===== config.mk =====
export PLATFORM = ihp-sg13g2
export DESIGN_NAME = seg7_multi_display
export DESIGN_NICKNAME = d
export VERILOG_FILES = /design/src/rtl/seg7_multi_display.sv
export SDC_FILE = /design/constraint.sdc
export NUM_CORES = 1
export LEC_CHECK = 0
export ABC_AREA = 1
export BUFFER_PORTS_ARGS = -buffer_cell sg13g2_buf_4
export CAP_MARGIN = 20
export CORE_MARGIN = 20
export CORE_UTILIZATION = 64
export CTS_CLUSTER_DIAMETER = 150
export CTS_CLUSTER_SIZE = 8
export DETAILED_ROUTE_END_ITERATION = 8
export GPL_TIMING_DRIVEN = 0
export PLACE_DENSITY = 0.87
export SLEW_MARGIN = 20
export SYNTH_ARGS = -nofsm -noshare
export SYNTH_HDL_FRONTEND = slang
export SYNTH_SLANG_ARGS = --single-unit
export TNS_END_PERCENT = 10

===== constraint.sdc =====
create_clock -name i_clk -period 2.9 [get_ports i_clk]
set_input_delay 0.29 -clock i_clk [delete_from_list [all_inputs] [get_ports i_clk]]
set_output_delay 0.29 -clock i_clk [all_outputs]
set_load 0.01 [all_outputs]

===== src/rtl/seg7_multi_display.sv =====
// Multi-digit 7-segment driver: binary, hex or double-dabble decimal rendering of a DATA_W value.
// Optional macro SEG7_LEADING_ZERO_BLANK_EN blanks leading zero digits in hex and decimal modes.
module seg7_multi_display #(
  parameter int DATA_W     = 16,
  parameter int NUM_DIGITS = 5
) (
  input  logic                       i_clk,
  input  logic                       i_rst,
  input  logic [DATA_W-1:0]          i_data,
  input  logic [1:0]                 i_mode,
  input  logic                       i_valid,
  output logic                       o_ready,
  output logic [NUM_DIGITS-1:0][6:0] o_HEXs,
  output logic                       o_overflow
);

  localparam int BCD_DIGITS = (DATA_W * 301) / 1000 + 1;
  localparam int BCD_W      = 4 * BCD_DIGITS;
  localparam int MAXD       = (NUM_DIGITS > DATA_W) ? NUM_DIGITS : DATA_W;
  localparam int SRC_W      = 4 * MAXD;
  localparam int CNT_W      = $clog2(DATA_W + 1);

  typedef enum logic [1:0] {IDLE, CONV, LOAD} state_t;

  state_t                      state_q, state_d;
  logic [DATA_W-1:0]           data_q, data_d;
  logic [1:0]                  mode_q, mode_d;
  logic [BCD_W-1:0]            bcd_q, bcd_d, bcd_adj;
  logic [CNT_W-1:0]            cnt_q, cnt_d;
  logic [NUM_DIGITS-1:0][6:0]  hex_q, hex_d, enc_hex;
  logic                        ovf_q, ovf_d, enc_ovf;
  logic [SRC_W-1:0]            src;
  logic [3:0]                  nib [NUM_DIGITS];

  function automatic logic [6:0] glyph(input logic [3:0] v);
    case (v)
      4'h0: glyph = 7'b1000000;
      4'h1: glyph = 7'b1111001;
      4'h2: glyph = 7'b0100100;
      4'h3: glyph = 7'b0110000;
      4'h4: glyph = 7'b0011001;
      4'h5: glyph = 7'b0010010;
      4'h6: glyph = 7'b0000010;
      4'h7: glyph = 7'b1111000;
      4'h8: glyph = 7'b0000000;
      4'h9: glyph = 7'b0010000;
      4'hA: glyph = 7'b0001000;
      4'hB: glyph = 7'b0000011;
      4'hC: glyph = 7'b1000110;
      4'hD: glyph = 7'b0100001;
      4'hE: glyph = 7'b0000110;
      default: glyph = 7'b0001110;
    endcase
  endfunction

  // Handshake: a transfer happens on a rising edge where i_valid && o_ready;
  // i_data/i_mode are captured on that edge, and valid while busy is dropped.
  assign o_ready    = (state_q == IDLE);
  assign o_HEXs     = hex_q;
  assign o_overflow = ovf_q;

  always_comb begin
    bcd_adj = bcd_q;
    for (int i = 0; i < BCD_DIGITS; i++) begin
      if (bcd_q[4*i +: 4] >= 4'd5) bcd_adj[4*i +: 4] = bcd_q[4*i +: 4] + 4'd3;
    end
  end

  // Digit extraction and glyph encoding; binary uses one bit per digit.
  always_comb begin
`ifdef SEG7_LEADING_ZERO_BLANK_EN
    logic seen;
`endif
    src     = (mode_q == 2'd2) ? SRC_W'(bcd_q) : SRC_W'(data_q);
    enc_hex = '1;
    for (int k = 0; k < NUM_DIGITS; k++) begin
      nib[k] = (mode_q == 2'd0) ? {3'b000, src[k]} : src[4*k +: 4];
    end
    enc_ovf = (mode_q == 2'd0) ? |(src >> NUM_DIGITS) : |(src >> (4 * NUM_DIGITS));
`ifdef SEG7_LEADING_ZERO_BLANK_EN
    // Hidden nonzero digits above the shown ones mean nothing shown is "leading".
    seen = enc_ovf;
`endif
    for (int k = NUM_DIGITS - 1; k >= 0; k--) begin
      enc_hex[k] = glyph(nib[k]);
`ifdef SEG7_LEADING_ZERO_BLANK_EN
      if ((mode_q != 2'd0) && (k != 0) && !seen && (nib[k] == 4'd0)) enc_hex[k] = 7'h7F;
      if (nib[k] != 4'd0) seen = 1'b1;
`endif
    end
  end

  always_comb begin
    state_d = state_q;
    data_d  = data_q;
    mode_d  = mode_q;
    bcd_d   = bcd_q;
    cnt_d   = cnt_q;
    hex_d   = hex_q;
    ovf_d   = ovf_q;
    case (state_q)
      IDLE: begin
        if (i_valid) begin
          data_d  = i_data;
          mode_d  = i_mode;
          bcd_d   = '0;
          cnt_d   = '0;
          state_d = (i_mode == 2'd2) ? CONV : LOAD;
        end
      end
      CONV: begin
        // data_q doubles as the double-dabble input shifter.
        bcd_d  = {bcd_adj[BCD_W-2:0], data_q[DATA_W-1]};
        data_d = data_q << 1;
        cnt_d  = cnt_q + 1'b1;
        if (cnt_q == CNT_W'(DATA_W - 1)) state_d = LOAD;
      end
      LOAD: begin
        hex_d   = enc_hex;
        ovf_d   = enc_ovf;
        state_d = IDLE;
      end
      default: state_d = IDLE;
    endcase
  end

  always_ff @(posedge i_clk) begin
    if (i_rst) begin
      state_q <= IDLE;
      data_q  <= '0;
      mode_q  <= '0;
      bcd_q   <= '0;
      cnt_q   <= '0;
      hex_q   <= '1;
      ovf_q   <= 1'b0;
    end else begin
      state_q <= state_d;
      data_q  <= data_d;
      mode_q  <= mode_d;
      bcd_q   <= bcd_d;
      cnt_q   <= cnt_d;
      hex_q   <= hex_d;
      ovf_q   <= ovf_d;
    end
  end

endmodule


===== ihp-sg13g2_excerpts/config.mk =====
# Some lines of ihp-sg13g2/config.mk
# The design's config.mk overrides what is set with ?=.
export DONT_USE_CELLS += \
sg13g2_lgcp_1 \
sg13g2_sighold \
sg13g2_slgcp_1 \
sg13g2_dfrbp_2
export CORE_MARGIN ?= 17.5
export PLACE_DENSITY ?= 0.65
export MIN_ROUTING_LAYER    ?= Metal2
export MAX_ROUTING_LAYER    ?= Metal5

===== ihp-sg13g2_excerpts/tech.lef =====
# Some lines of ihp-sg13g2/lef/sg13g2_tech.lef
LAYER Metal1
  TYPE ROUTING ;
  DIRECTION HORIZONTAL ;
  PITCH 0.42 ;
  WIDTH 0.16 ;
END Metal1
LAYER Metal2
  TYPE ROUTING ;
  DIRECTION VERTICAL ;
  PITCH 0.48 ;
  WIDTH 0.20 ;
END Metal2
LAYER Metal3
  TYPE ROUTING ;
  DIRECTION HORIZONTAL ;
  PITCH 0.42 ;
  WIDTH 0.20 ;
END Metal3
LAYER Metal4
  TYPE ROUTING ;
  DIRECTION VERTICAL ;
  PITCH 0.48 ;
  WIDTH 0.20 ;
END Metal4
LAYER Metal5
  TYPE ROUTING ;
  DIRECTION HORIZONTAL ;
  PITCH 0.42 ;
  WIDTH 0.20 ;
END Metal5
# Some lines of ihp-sg13g2/lef/sg13g2_stdcell.lef
SITE CoreSite
  CLASS CORE ;
  SIZE 0.48 BY 3.78 ;
END CoreSite

===== ihp-sg13g2_excerpts/setRC.tcl =====
# Some lines of ihp-sg13g2/setRC.tcl
# kohm/um and pF/um, for estimates until the routed wires are extracted.
set_layer_rc -layer Metal2 -resistance 2.53519E-03 -capacitance 1.69121E-04
set_layer_rc -layer Metal3 -resistance 1.54329E-03 -capacitance 1.82832E-04
set_layer_rc -layer Metal4 -resistance 6.31424E-04 -capacitance 1.66454E-04
set_layer_rc -layer Metal5 -resistance 6.84051E-04 -capacitance 8.57431E-05
set_wire_rc -signal -resistance 2.07259E-03 -capacitance 1.73072E-04
set_wire_rc -clock -resistance 2.48603E-03 -capacitance 1.44812E-04

===== ihp-sg13g2_excerpts/cells.lib =====
/* An excerpt, not the whole library; the values are those that the flow read. Cells: for some kinds
   of gate, the type with the most total area after synthesis of the first run. It also covers part
   of the worst setup path after synthesis of the first run. Delay tables are given for some arcs of
   that path, cut to the rows and columns near its slews and loads. Everything else is left out. */
/* ihp-sg13g2/lib/sg13g2_stdcell_typ_1p20V_25C.lib */
library (sg13g2_stdcell_typ_1p20V_25C) {
  delay_model : table_lookup;
  capacitive_load_unit (1,pf);
  leakage_power_unit : "1pW";
  time_unit : "1ns";
  voltage_unit : "1V";
  nom_temperature : 25;
  nom_voltage : 1.2;
  operating_conditions (sg13g2_stdcell_typ_1p20V_25C) {
    process : 1;
    temperature : 25;
    voltage : 1.2;
  }
  lu_table_template (TIMING_DELAY_7x7ds1) {
    variable_1 : input_net_transition;
    variable_2 : total_output_net_capacitance;
  }
  cell (sg13g2_a21oi_1) {
    area : 9.072;
    cell_leakage_power : 114.477;
    pin (Y) {
      direction : "output";
      function : "!((A1*A2)+B1)";
      max_capacitance : 0.3;
    }
    pin (A1) {
      direction : "input";
      capacitance : 0.00301392;
    }
    pin (A2) {
      direction : "input";
      capacitance : 0.00304949;
    }
    pin (B1) {
      direction : "input";
      capacitance : 0.00287829;
    }
  }
  cell (sg13g2_buf_16) {
    area : 45.36;
    pin (X) {
      direction : "output";
      function : "A";
      max_capacitance : 4.8;
      timing () {
        related_pin : "A";
        timing_sense : positive_unate;
        timing_type : combinational;
        cell_fall (TIMING_DELAY_7x7ds1) {
          index_1 ("0.0186, 0.0966");
          index_2 ("0.001, 0.3744");
          values ( \
            "0.0631229, 0.12956", \
            "0.100157, 0.167888" \
          );
        }
      }
    }
    pin (A) {
      direction : "input";
      capacitance : 0.0170499;
    }
  }
  cell (sg13g2_buf_8) {
    area : 23.5872;
    pin (X) {
      direction : "output";
      function : "A";
      max_capacitance : 2.4;
      timing () {
        related_pin : "A";
        timing_sense : positive_unate;
        timing_type : combinational;
        cell_rise (TIMING_DELAY_7x7ds1) {
          index_1 ("0.0186, 0.0966");
          index_2 ("0.001, 0.1872, 0.312");
          values ( \
            "0.0558704, 0.128711, 0.172578", \
            "0.0936785, 0.167695, 0.211413" \
          );
        }
      }
    }
    pin (A) {
      direction : "input";
      capacitance : 0.00856578;
    }
  }
  cell (sg13g2_dfrbpq_1) {
    area : 48.9888;
    cell_leakage_power : 510.516;
    pin (Q) {
      direction : "output";
      function : "IQ";
      max_capacitance : 0.3;
      timing () {
        related_pin : "CLK";
        timing_sense : non_unate;
        timing_type : rising_edge;
        cell_rise (TIMING_DELAY_7x7ds1) {
          index_1 ("0.0186, 0.0966");
          index_2 ("0.001, 0.0234");
          values ( \
            "0.156312, 0.221556", \
            "0.193883, 0.259702" \
          );
        }
      }
    }
    pin (CLK) {
      direction : "input";
      capacitance : 0.00276968;
    }
    pin (D) {
      direction : "input";
      capacitance : 0.00141962;
    }
    pin (RESET_B) {
      direction : "input";
      capacitance : 0.00508666;
    }
    ff (IQ,IQN) {
      clear : "RESET_B'";
      clocked_on : "CLK";
      next_state : "D";
    }
  }
  cell (sg13g2_nand2_1) {
    area : 7.2576;
    cell_leakage_power : 81.2456;
    pin (Y) {
      direction : "output";
      function : "!(A*B)";
      max_capacitance : 0.3;
    }
    pin (A) {
      direction : "input";
      capacitance : 0.00288593;
    }
    pin (B) {
      direction : "input";
      capacitance : 0.00297812;
    }
  }
  cell (sg13g2_nand2_2) {
    area : 10.8864;
    pin (Y) {
      direction : "output";
      function : "!(A*B)";
      max_capacitance : 0.6;
      timing () {
        related_pin : "B";
        timing_sense : negative_unate;
        timing_type : combinational;
        cell_fall (TIMING_DELAY_7x7ds1) {
          index_1 ("0.0186, 0.0966");
          index_2 ("0.001, 0.0468, 0.078");
          values ( \
            "0.0335398, 0.133185, 0.199677", \
            "0.0573555, 0.170153, 0.237361" \
          );
        }
      }
    }
    pin (A) {
      direction : "input";
      capacitance : 0.00559162;
    }
    pin (B) {
      direction : "input";
      capacitance : 0.00571313;
    }
  }
  cell (sg13g2_nor2_2) {
    area : 10.8864;
    pin (Y) {
      direction : "output";
      function : "!(A+B)";
      max_capacitance : 0.3;
      timing () {
        related_pin : "B";
        timing_sense : negative_unate;
        timing_type : combinational;
        cell_rise (TIMING_DELAY_7x7ds1) {
          index_1 ("0.0966, 0.174");
          index_2 ("0.001, 0.0234");
          values ( \
            "0.0515849, 0.133242", \
            "0.062146, 0.161613" \
          );
        }
      }
    }
    pin (A) {
      direction : "input";
      capacitance : 0.00580332;
    }
    pin (B) {
      direction : "input";
      capacitance : 0.00560432;
    }
  }
  cell (sg13g2_o21ai_1) {
    area : 9.072;
    cell_leakage_power : 126.64;
    pin (Y) {
      direction : "output";
      function : "!((A1+A2)*B1)";
      max_capacitance : 0.3;
      timing () {
        related_pin : "A2";
        timing_sense : negative_unate;
        timing_type : combinational;
        cell_rise (TIMING_DELAY_7x7ds1) {
          index_1 ("0.0186, 0.0966");
          index_2 ("0.001, 0.0234");
          values ( \
            "0.0584838, 0.216364", \
            "0.0878974, 0.251992" \
          );
        }
      }
    }
    pin (A1) {
      direction : "input";
      capacitance : 0.00337155;
    }
    pin (A2) {
      direction : "input";
      capacitance : 0.0033406;
    }
    pin (B1) {
      direction : "input";
      capacitance : 0.00320963;
    }
  }
}

# Word level (Yosys, flattened, before mapping)
# Memories as Yosys holds them, arrays and structs flattened. A register that Yosys moved wholly into a read port is not among the register bits.
# Cells that the tools add are included.
[word_totals] reg_bits=46 rom_bits=560 input_bits=21 word_cells=59 memories=5
[op_classes] add_sub_neg=6 magnitude_cmp=5 n_eq_ne=7 n_mux=22 n_reduce_logical=8
[mem_list] name="(no name shown)" depth=16 word_bits=7 read_ports=1 rd_clocked_by_memory_dff=1 write_ports=0 line="36" source="case (v)"
[mem_list] name="(no name shown)" depth=16 word_bits=7 read_ports=1 rd_clocked_by_memory_dff=1 write_ports=0 line="36"
[mem_list] name="(no name shown)" depth=16 word_bits=7 read_ports=1 rd_clocked_by_memory_dff=1 write_ports=0 line="36"
[mem_list] name="(no name shown)" depth=16 word_bits=7 read_ports=1 rd_clocked_by_memory_dff=1 write_ports=0 line="36"
[mem_list] name="(no name shown)" depth=16 word_bits=7 read_ports=1 rd_clocked_by_memory_dff=1 write_ports=0 line="36"
[ops] op="$reduce_or 59->1" count=1
[ops] op="$reduce_or 44->1 const A" count=1
[ops] op="$mux 20" count=2
[ops] op="$pmux 20 s2" count=1
[ops] op="$mux 4" count=9
[ops] op="$pmux 16 s2" count=1
[ops] op="$ge 4x3->1 const B" count=5
[ops] op="$add 4x2->4 const B" count=4
[ops] op="$mux 16" count=1
[ops] op="$pmux 5 s2" count=1
[ops] op="$eq 2x2->1 const B" count=3
[ops] op="$mux 2" count=3
[ops] op="$reduce_and 2->1" count=3
[ops] op="$add 5x1->5 const B" count=1
[ops] op="$eq 5x4->1 const B" count=1
[ops] op="$mux 5" count=1
[ops] op="$logic_not 2->1" count=2
[ops] op="$ne 2x2->1 const B" count=2
[ops] op="$pmux 2 s2" count=1
[ops] op="$add 3x2->3 const B" count=1
[ops] op="$mux 3" count=1
[ops] op="$eq 2x1->1 const B" count=1
[ops] op="$reduce_bool 2->1" count=1
[ops] op="$mux 1" count=1

# Longest topological paths before layout
# Gate-level depths: netlist of the first run.
[logic_depth] depth_word=4 depth_mapped=14 ltp_nobuf=12

# Least setup slack after synthesis of the first run
# Ideal clock, no wire load.
[synth_timing] path_kind="register to register" from="reg mode_q[1]" to="reg hex_q (netlist bit o_HEXs[1])" setup_ps=121 t_arrival_ps=1067 required_time_ps=2779 path_slack_ps=1712 stages_incl_launch_ff=13 period_less_slack_ps=1188 cell_sequence="dfrbpq_1 -> buf_8 -> nand2_2 -> buf_8 -> buf_16 -> o21ai_1 -> nand2_2 -> nor2_2 -> nor2b_1 -> nor2_1 -> nand2_2 -> nand2_2 -> nand2_1"
[synth_via] elab_chain_len=3
[synth_rtl] item="from (decl)" line="27" source="logic [1:0] mode_q, mode_d;"
[synth_rtl] item="from (signal assigned)" line="139" source="mode_q <= mode_d;"
[synth_rtl] item="$eq 2x2->1" line="74" source="src = (mode_q == 2'd2) ? SRC_W'(bcd_q) : SRC_W'(data_q);"
[synth_rtl] item="$mux 20" line="74"
[synth_rtl] item="$mux 4 *" line="77" source="nib[k] = (mode_q == 2'd0) ? {3'b000, src[k]} : src[4*k +: 4];"
[synth_rtl] item="to (decl)" line="30" source="logic [NUM_DIGITS-1:0][6:0] hex_q, hex_d, enc_hex;"
# Every way passes the cells marked *; elsewhere a longest branch is shown, timed or not.
# A chain may end at the register's enable or synchronous reset.

# Final worst setup path of the first run
[layout_timing] from="reg mode_q[0]" to="reg hex_q (netlist bit o_HEXs[1])"
# Same word-level chain as after synthesis.

# The excerpt's cells in the synthesized netlist of the first run
[synth_cell_usage] cell="dfrbpq_1" count=81 area_um2=3968.1
[synth_cell_usage] cell="nand2_1" count=191 area_um2=1386.2
[synth_cell_usage] cell="a21oi_1" count=95 area_um2=861.8
[synth_cell_usage] cell="o21ai_1" count=62 area_um2=562.5
[synth_cell_usage] cell="nand2_2" count=13 area_um2=141.5
[synth_cell_usage] cell="buf_8" count=4 area_um2=94.3
[synth_cell_usage] cell="nor2_2" count=5 area_um2=54.4
[synth_cell_usage] cell="buf_16" count=1 area_um2=45.4
[synth_cell_usage] cell="other types (20)" count=282 area_um2=2255.0
[synth_cell_usage] cell="all cells" count=734 area_um2=9369.3

# Cell delays on the worst setup path before layout of the first run
# Ideal clock, no wire load.
[synth_path_start] path_kind="register to register" launch_clk_at_ns=0.0000
[synth_arcs] cell="dfrbpq_1" pins="CLK->Q" edges="rise->rise" in_slew_ns=0.0000 fanout=1 output_load_pF=0.0087 cell_delay_ns=0.1698 out_arrival_ns=0.1698
[synth_arcs] cell="buf_8" pins="A->X" edges="rise->rise" in_slew_ns=0.0467 fanout=7 output_load_pF=0.0272 cell_delay_ns=0.0798 out_arrival_ns=0.2496
[synth_arcs] cell="nand2_2" pins="B->Y" edges="rise->fall" in_slew_ns=0.0282 fanout=1 output_load_pF=0.0084 cell_delay_ns=0.0529 out_arrival_ns=0.3025
[synth_arcs] cell="buf_8" pins="A->X" edges="fall->fall" in_slew_ns=0.0407 fanout=10 output_load_pF=0.0431 cell_delay_ns=0.0885 out_arrival_ns=0.3909
[synth_arcs] cell="buf_16" pins="A->X" edges="fall->fall" in_slew_ns=0.0322 fanout=10 output_load_pF=0.0294 cell_delay_ns=0.0746 out_arrival_ns=0.4656
[synth_arcs] cell="o21ai_1" pins="A2->Y" edges="fall->rise" in_slew_ns=0.0220 fanout=4 output_load_pF=0.0147 cell_delay_ns=0.1567 out_arrival_ns=0.6223
[synth_arcs] cell="nand2_2" pins="A->Y" edges="rise->fall" in_slew_ns=0.1795 fanout=6 output_load_pF=0.0252 cell_delay_ns=0.1388 out_arrival_ns=0.7610
[synth_arcs] cell="nor2_2" pins="B->Y" edges="fall->rise" in_slew_ns=0.1099 fanout=2 output_load_pF=0.0054 cell_delay_ns=0.0700 out_arrival_ns=0.8310
[synth_arcs] cell="nor2b_1" pins="B_N->Y" edges="rise->rise" in_slew_ns=0.0566 fanout=1 output_load_pF=0.0030 cell_delay_ns=0.0999 out_arrival_ns=0.9309
[synth_arcs] cell="nor2_1" pins="B->Y" edges="rise->fall" in_slew_ns=0.0499 fanout=1 output_load_pF=0.0055 cell_delay_ns=0.0429 out_arrival_ns=0.9738
[synth_arcs] cell="nand2_2" pins="A->Y" edges="fall->rise" in_slew_ns=0.0383 fanout=1 output_load_pF=0.0057 cell_delay_ns=0.0325 out_arrival_ns=1.0063
[synth_arcs] cell="nand2_2" pins="A->Y" edges="rise->fall" in_slew_ns=0.0324 fanout=1 output_load_pF=0.0028 cell_delay_ns=0.0357 out_arrival_ns=1.0420
[synth_arcs] cell="nand2_1" pins="A->Y" edges="fall->rise" in_slew_ns=0.0242 fanout=1 output_load_pF=0.0014 cell_delay_ns=0.0254 out_arrival_ns=1.0674
[synth_path_end] t_arrival_ns=1.0674 required_time_ns=2.7792 path_slack_ns=1.7118

==> metrics.yaml, run 1 <==
metal3_usage: 0.168
post_cts_resized: 0
metal2_usage: 0.326
place_inst: 904
cp.arrival_ns: 2.15
seqPwrFrac: 0.569
cts_tree: "built"
p_int_mw: 2.14
ys_ff_latch: 81
die_x_um: 161
antenna_found_initial: 0
min_period_ns: 1.93
vias: 5706
crit_top_cell: "nand2_2"
path_buf_inv: 5
fmax_mhz: 517
use_metal4: 0.0102
whs_path_depth: 3
switching_share: 0.225
grt_overflow: 0
rsz0062_at_grt: "no"
ctsHtreeMaxLevel: 4
post_synth_and_or_nand_nor_area_fraction: 0.327
yosysTopAreaCell: "dfrbpq_1"
post-route-drc-count: 0
multiInputGateArea_mm2: 0.00466
diodes: 0
post-route-period-util: 0.666
max_cap_viol_count: 0
dpl.hpwl_um: 18200
crit_required_ns: 3.11
max_stage_delay_ns: 0.29
drv_fanout: 1
seq_area_frac_synth: 0.424
crit_fanout: 8
p_leak_nw: 229
mostFrequentLayoutCell: "nand2_1"
wire_per_inst_um: 24.3
ys_types: 28
nFillCells: 623
grt_pass1_vias: 5401
ys_top_cells_by_area: "dfrbpq_1 42%, nand2_1 15%, a21oi_1 9.2%"
avgSynthCellArea_um2: 12.8
grt_usage: 0.121
slowest_stage: "o21ai_1"
whs_ns: 0.143
cts_made_buffers: 17
hold_path_class: "input port to flop"
dr.pass1.iters: 4
hold_viol_final: 0
endpoint_kind: "flop"
powerDensity_mw_per_mm2: 241
synth_comb_area_leader: "simple AND/OR/NAND/NOR gates"
comb_power_share: 0.161
regArea_mm2: 0.00397
drt-total-wl_um: 22800
synth_top_area_frac: 0.424
die-area_mm2: 0.0259
rrSetupSlack_ns: 0.97
nWellTaps: 0
drive_above_1_share: 0.115
p_sw_mw: 0.621
critPathTopFamily: "simple AND/OR/NAND/NOR gates"
worstHoldStart: "i_mode[1]"
holdBufCountCts: 0
worstReg2RegStart: "mode_q[0]"
port_buffers: 56
coreArea_mm2: 0.0141
grt_busiest_layer: "Metal2"
synthToLayoutAreaGrowth_pct: 22.6
io_pins: 58
drtAntennaViolNets: 0
cts-root-buf: "buf_4"
status: "finished, violations left"
ff2ff_path_depth: 14
rows: 31
cts.reportedPaths.clkPinSlew_ns: 0.03
nets: 944
clk_latency_ns: 0.34
drt-vias-per-instance: 6.10
layout_setup_ws_ns: 0.968
violations: "max-fanout violations"
maxSlewViolCount: 0
tightest_slew_ns: 0.319
holdPathEnd: "mode_q[1]"
grt_pass1_wl_um: 35700
reg2reg_to: "o_HEXs[1]"
vdd_ir_drop_max_mv: 3.69
clock_path_buffers: 2
final_cells: 936
start_util: 0.664
clkPwrFrac: 0.269
finalPower_mw: 2.76
cp-start-kind: "flop"
cts.sinks: 81
postCtsSetupBuffers: 0
crit_chain: "inv_4 -> nand2_2 -> buf_8 -> buf_1 -> buf_16 -> buf_1 -> o21ai_1 -> nand2_2 -> nor2_2 -> nor2b_1 -> nor2_1 -> nand2_2 -> nand2_2 -> nand2_1"
synth_compound_area_frac: 0.167
gp_congestion: 0.499
fin_skew_ns: 0.00396
drt_iter0_markers: 512
setup_viol: 0
netlist_instances: 734
critical_path_class: "flop to flop"
pre_cts_ws_ns: 1.05
die_h_um: 161
layout_common_cells: "191 x nand2_1, 95 x a21oi_1, 81 x dfrbpq_1, 81 x tiehi, 71 x inv_1"
synth-xor-area-share: 0.00310
synth_area_mm2: 0.00937
synthMuxAreaShare: 0
yosysWarnings: 1
setup_tns_ns: 0
slew_headroom: 0.873
grt_max_degree: 17
cells in the mapped netlist:
cell type,n
a22oi_1,7
inv_1,56
a21o_1,5
nand3_1,61
inv_4,1
nand2_1,191
nor2b_1,11
nor2_1,68
nand2_2,13
o21ai_1,62
tiehi,1
buf_4,2
buf_2,5
inv_2,4
buf_16,1
a21oi_1,95
dfrbpq_1,81
nor3_1,11
buf_1,24
nand3b_1,4
and3_1,1
nor2_2,5
nor4_1,1
and2_1,1
buf_8,4
nand4_1,1
xnor2_1,2
nand2b_1,16
worst min-delay path, stage by stage:
cell and delay [ns]:
buf_4 0.06, nand3_1 0.04, o21ai_1 0.05
final cells by class:
class                           instances  share of cell area
Timing Repair Buffer                   90              0.0923
Inverter                               61              0.0300
Tie cell                               81              0.0512
Clock buffer                           17              0.0341
Sequential cell                        81               0.346
Multi-Input combinational cell        555               0.406
Clock inverter                         15             0.00711
Buffer                                 36              0.0338
worst max-delay path by stage:
stage,to,start,depth (start not counted)
2_1_floorplan,o_HEXs[1],mode_q[1],12
3_3_place_gp,o_HEXs[1],mode_q[0],12
3_5_place_dp,o_HEXs[14],mode_q[0],14
4_1_cts,o_HEXs[1],mode_q[0],14
5_1_grt,o_HEXs[15],mode_q[0],16
6_report,o_HEXs[1],mode_q[0],14
power groups by stage:
stage | Clock [mW] | Sequential (mW) | Combinational, mW
after floorplan | 0 | 1.59 | 0.257
after global placement | 0 | 1.58 | 0.399
after detailed placement | 0 | 1.59 | 0.433
after CTS | 0.754 | 1.57 | 0.437
after global routing | 0.791 | 1.58 | 0.492
final | 0.744 | 1.57 | 0.446
sequential cells by signal, indices dropped and copies added, names as in the netlist:
name / flops
bcd_q: 20
cnt_q: 5
data_q: 16
mode_q: 2
o_HEXs: 35
o_overflow: 1
state_q: 2
cell families after synthesis:
group	after synthesis
other	1
buffers and inverters	97
AND/OR/NAND/NOR	384
AO/OA/AOI/OAI	169
XOR/XNOR	2
flip-flops	81
through the flow:
step	util	instance area [um2]
3_3_place_gp	0.762	10800
3_5_place_dp	0.780	11000
2_1_floorplan	-	9950
4_1_cts	0.813	11500
5_1_grt	0.813	11500
6_report	0.813	11500
metal layers:
metal   wire, um  part of all wire
Metal5         0                 0
Metal4      2190             0.096
Metal3      9300              0.41
Metal2     11300              0.50
(Power assumes the default switching activity.)
==> run 2, diff against run 1 <==
- CORE_UTILIZATION: 64 -> 54
- PLACE_DENSITY: 0.87 -> 0.78
- clock period: 2.9 -> 1.65 ns (I/O delays scaled with it)
==> run 2 against run 1 <==
  * The flow still finishes with violations (max-fanout violations)
  * Clock skew up 0.0033 ns
  * Largest power group unchanged
  * Via count down 0.49%
  * Final cell count up 1.4%
  * Largest cell class unchanged
  * Hold slack worse by 0.11 ns
  * Critical path depth up 1
  * Setup slack worse by 0.85 ns
==> metrics.yaml, run 2 (synthesized netlist as in run 1, its figures left out) <==
reg2reg_to: "o_HEXs[3]"
wl_metal2_um: 11800  # +4.6%
powerDensity_mw_per_mm2: 421  # +75%
cts.sinks: 81  # unchanged
dr.pass1.iters: 5  # +1
grt_pass1_vias: 5394  # -0.13%
cts-root-buf: "buf_4"
fin_skew_ns: 0.00727  # +0.00332 ns
hold_viol_final: 0  # unchanged
setup_viol: 0  # unchanged
rrSetupSlack_ns: 0.12  # -0.85 ns
endpoint_kind: "flop"
switching_share: 0.229  # +0.00398
grt_overflow: 0  # unchanged
gp_congestion: 0.522  # +4.6%
post-route-drc-count: 0  # unchanged
worstHoldStart: "i_data[4]"
violations: "max-fanout violations"
min_period_ns: 1.53  # -0.402 ns
final_cells: 949  # +1.4%
worstReg2RegStart: "mode_q[1]"
drtAntennaViolNets: 0  # unchanged
post_dp_cell_area_mm2: 0.0110  # unchanged
slew_headroom: 0.887  # +0.0144
drt_iter0_markers: 369  # -28%
diodes: 0  # unchanged
seqPwrFrac: 0.564  # -0.005
mostFrequentLayoutCell: "nand2_1"
vdd_ir_drop_max_mv: 11.6  # +210%
place_inst: 904  # unchanged
wire_per_inst_um: 24.2  # -0.42%
cp.arrival_ns: 1.75  # -0.40 ns
io_pins: 58  # unchanged
fmax_mhz: 653  # +26%
clk_latency_ns: 0.34  # about the same
rsz0062_at_grt: "no"
crit_fanout: 8  # unchanged
status: "finished, violations left"
fin_util: 0.690  # -0.124
rows: 34  # +9.7%
fin_area_mm2: 0.0117  # +1.5%
cts_made_buffers: 17  # unchanged
ff2ff_path_depth: 15  # +1
setup_tns_ns: 0  # unchanged
top_layer_used: "Metal5"
vias: 5678  # -0.49%
largest_reg_flops: 35  # unchanged
antenna_found_initial: 0  # unchanged
crit_required_ns: 1.87  # -1.24 ns
critical_path_class: "flop to flop"
ctsHtreeMaxLevel: 4  # unchanged
nets: 957  # +1.4%
die_x_um: 172  # +6.7%
nWellTaps: 0  # unchanged
drive_above_1_share: 0.134  # +0.0184
cp-start-kind: "flop"
cts_tree: "built"
whs_path_depth: 3  # unchanged
tightest_slew_ns: 0.282  # -0.0361 ns
die_h_um: 172  # +6.7%
holdPathEnd: "data_q[4]"
comb_power_share: 0.163  # +0.002
p_int_mw: 3.78  # +77%
start_util: 0.554  # -0.109
whs_ns: 0.0307  # -0.112 ns
maxSlewViolCount: 0  # unchanged
clkPwrFrac: 0.273  # +0.004
max_cap_viol_count: 0  # unchanged
die-area_mm2: 0.0295  # +14%
post-route-period-util: 0.928  # +0.261
synthToLayoutAreaGrowth_pct: 24.4
cts.reportedPaths.clkPinSlew_ns: 0.04  # about the same
wl_metal3_um: 9370  # +0.83%
drv_fanout: 1  # unchanged
hold_path_class: "input port to flop"
drt-vias-per-instance: 5.98  # -1.9%
grt_max_degree: 17  # unchanged
coreArea_mm2: 0.0169  # +20%
wl_metal4_um: 1800  # -18%
p_leak_nw: 385  # +68%
layout_common_cells: "190 x nand2_1, 95 x a21oi_1, 81 x tiehi, 80 x dfrbpq_1, 70 x inv_1"
nFillCells: 872  # +40%
dpl.hpwl_um: 18300  # +0.67%
grt_pass1_wl_um: 35400  # -0.83%
drt-total-wl_um: 23000  # +0.96%
port_buffers: 56  # unchanged
p_sw_mw: 1.12  # +81%
grt_usage: 0.108  # -0.0135
clock_path_buffers: 2  # unchanged
[run 2: cell count changes in the layout (fill, tap and decap cells not counted), sizes merged]
cell,delta
buf,+12
dlygate4sd3,+1
[run 2: layout make-up]
class / instances / area, um2 / area share
multi-input combinational: 555 / 4680 / 0.402
sequential: 81 / 3970 / 0.340
timing repair buffer: 103 / 1210 / 0.103
tie: 81 / 588 / 0.0504
clock buffer: 17 / 392 / 0.0336
buffer: 36 / 388 / 0.0333
inverter: 61 / 350 / 0.0300
clock inverter: 15 / 81.6 / 0.00700
[run 2: repair_timing]
action                                  CTS  global route
hold endpoints to repair                  1             0
hold buffers                              1             0
gates resized for setup                   6            15
pin swaps                                 4             7
endpoints found under the setup margin   31            53
setup buffers                             8             4
[run 2: power groups by stage]
stage                     Combinational [mW]  Clock, mW  Sequential, mW
after floorplan                        0.451          0            2.79
after global placement                 0.703          0            2.79
after detailed placement               0.758          0            2.79
after CTS                              0.775       1.35            2.77
after global routing                   0.884       1.43            2.78
final                                  0.802       1.34            2.77
[run 2: how the worst max path moves through the flow]
stage,from,endpoint,slack (ns)
CTS,mode_q[0],o_HEXs[3],0.04
finish,mode_q[1],o_HEXs[3],0.12
detailed placement,mode_q[0],o_HEXs[1],-0.17
floorplan,mode_q[1],o_HEXs[1],0.46
global route,mode_q[1],o_HEXs[31],0.004
global placement,mode_q[0],o_HEXs[1],0.30
[run 2: critical path, cell delays in order, from the launching register on]
cell and delay (ns):
dfrbpq_1 0.19, buf_8 0.09, nand2_2 0.06, buf_8 0.08, buf_4 0.10, buf_4 0.09, buf_4 0.10, o21ai_1 0.09
buf_2 0.12, buf_2 0.10, nand3_1 0.14, nand3_1 0.09, nand2_1 0.06, nand2_1 0.04, nand2_1 0.05, nand2_1 0.03
[run 2: routing by layer]
| layer | global-route usage | vias up |
|---|---|---|
| Metal1 | - | 2811 |
| Metal2 | 0.282 | 2575 |
| Metal3 | 0.155 | 287 |
| Metal4 | 0.00907 | 5 |
| Metal5 | 0 | - |
[run 2: metrics by stage]
stage          power, mW  setup slack [ns]
6_report            4.91             0.119
3_3_place_gp        3.49             0.301
5_1_grt             5.09           0.00438
4_1_cts             4.89            0.0379
3_5_place_dp        3.55            -0.165
2_1_floorplan       3.24             0.462
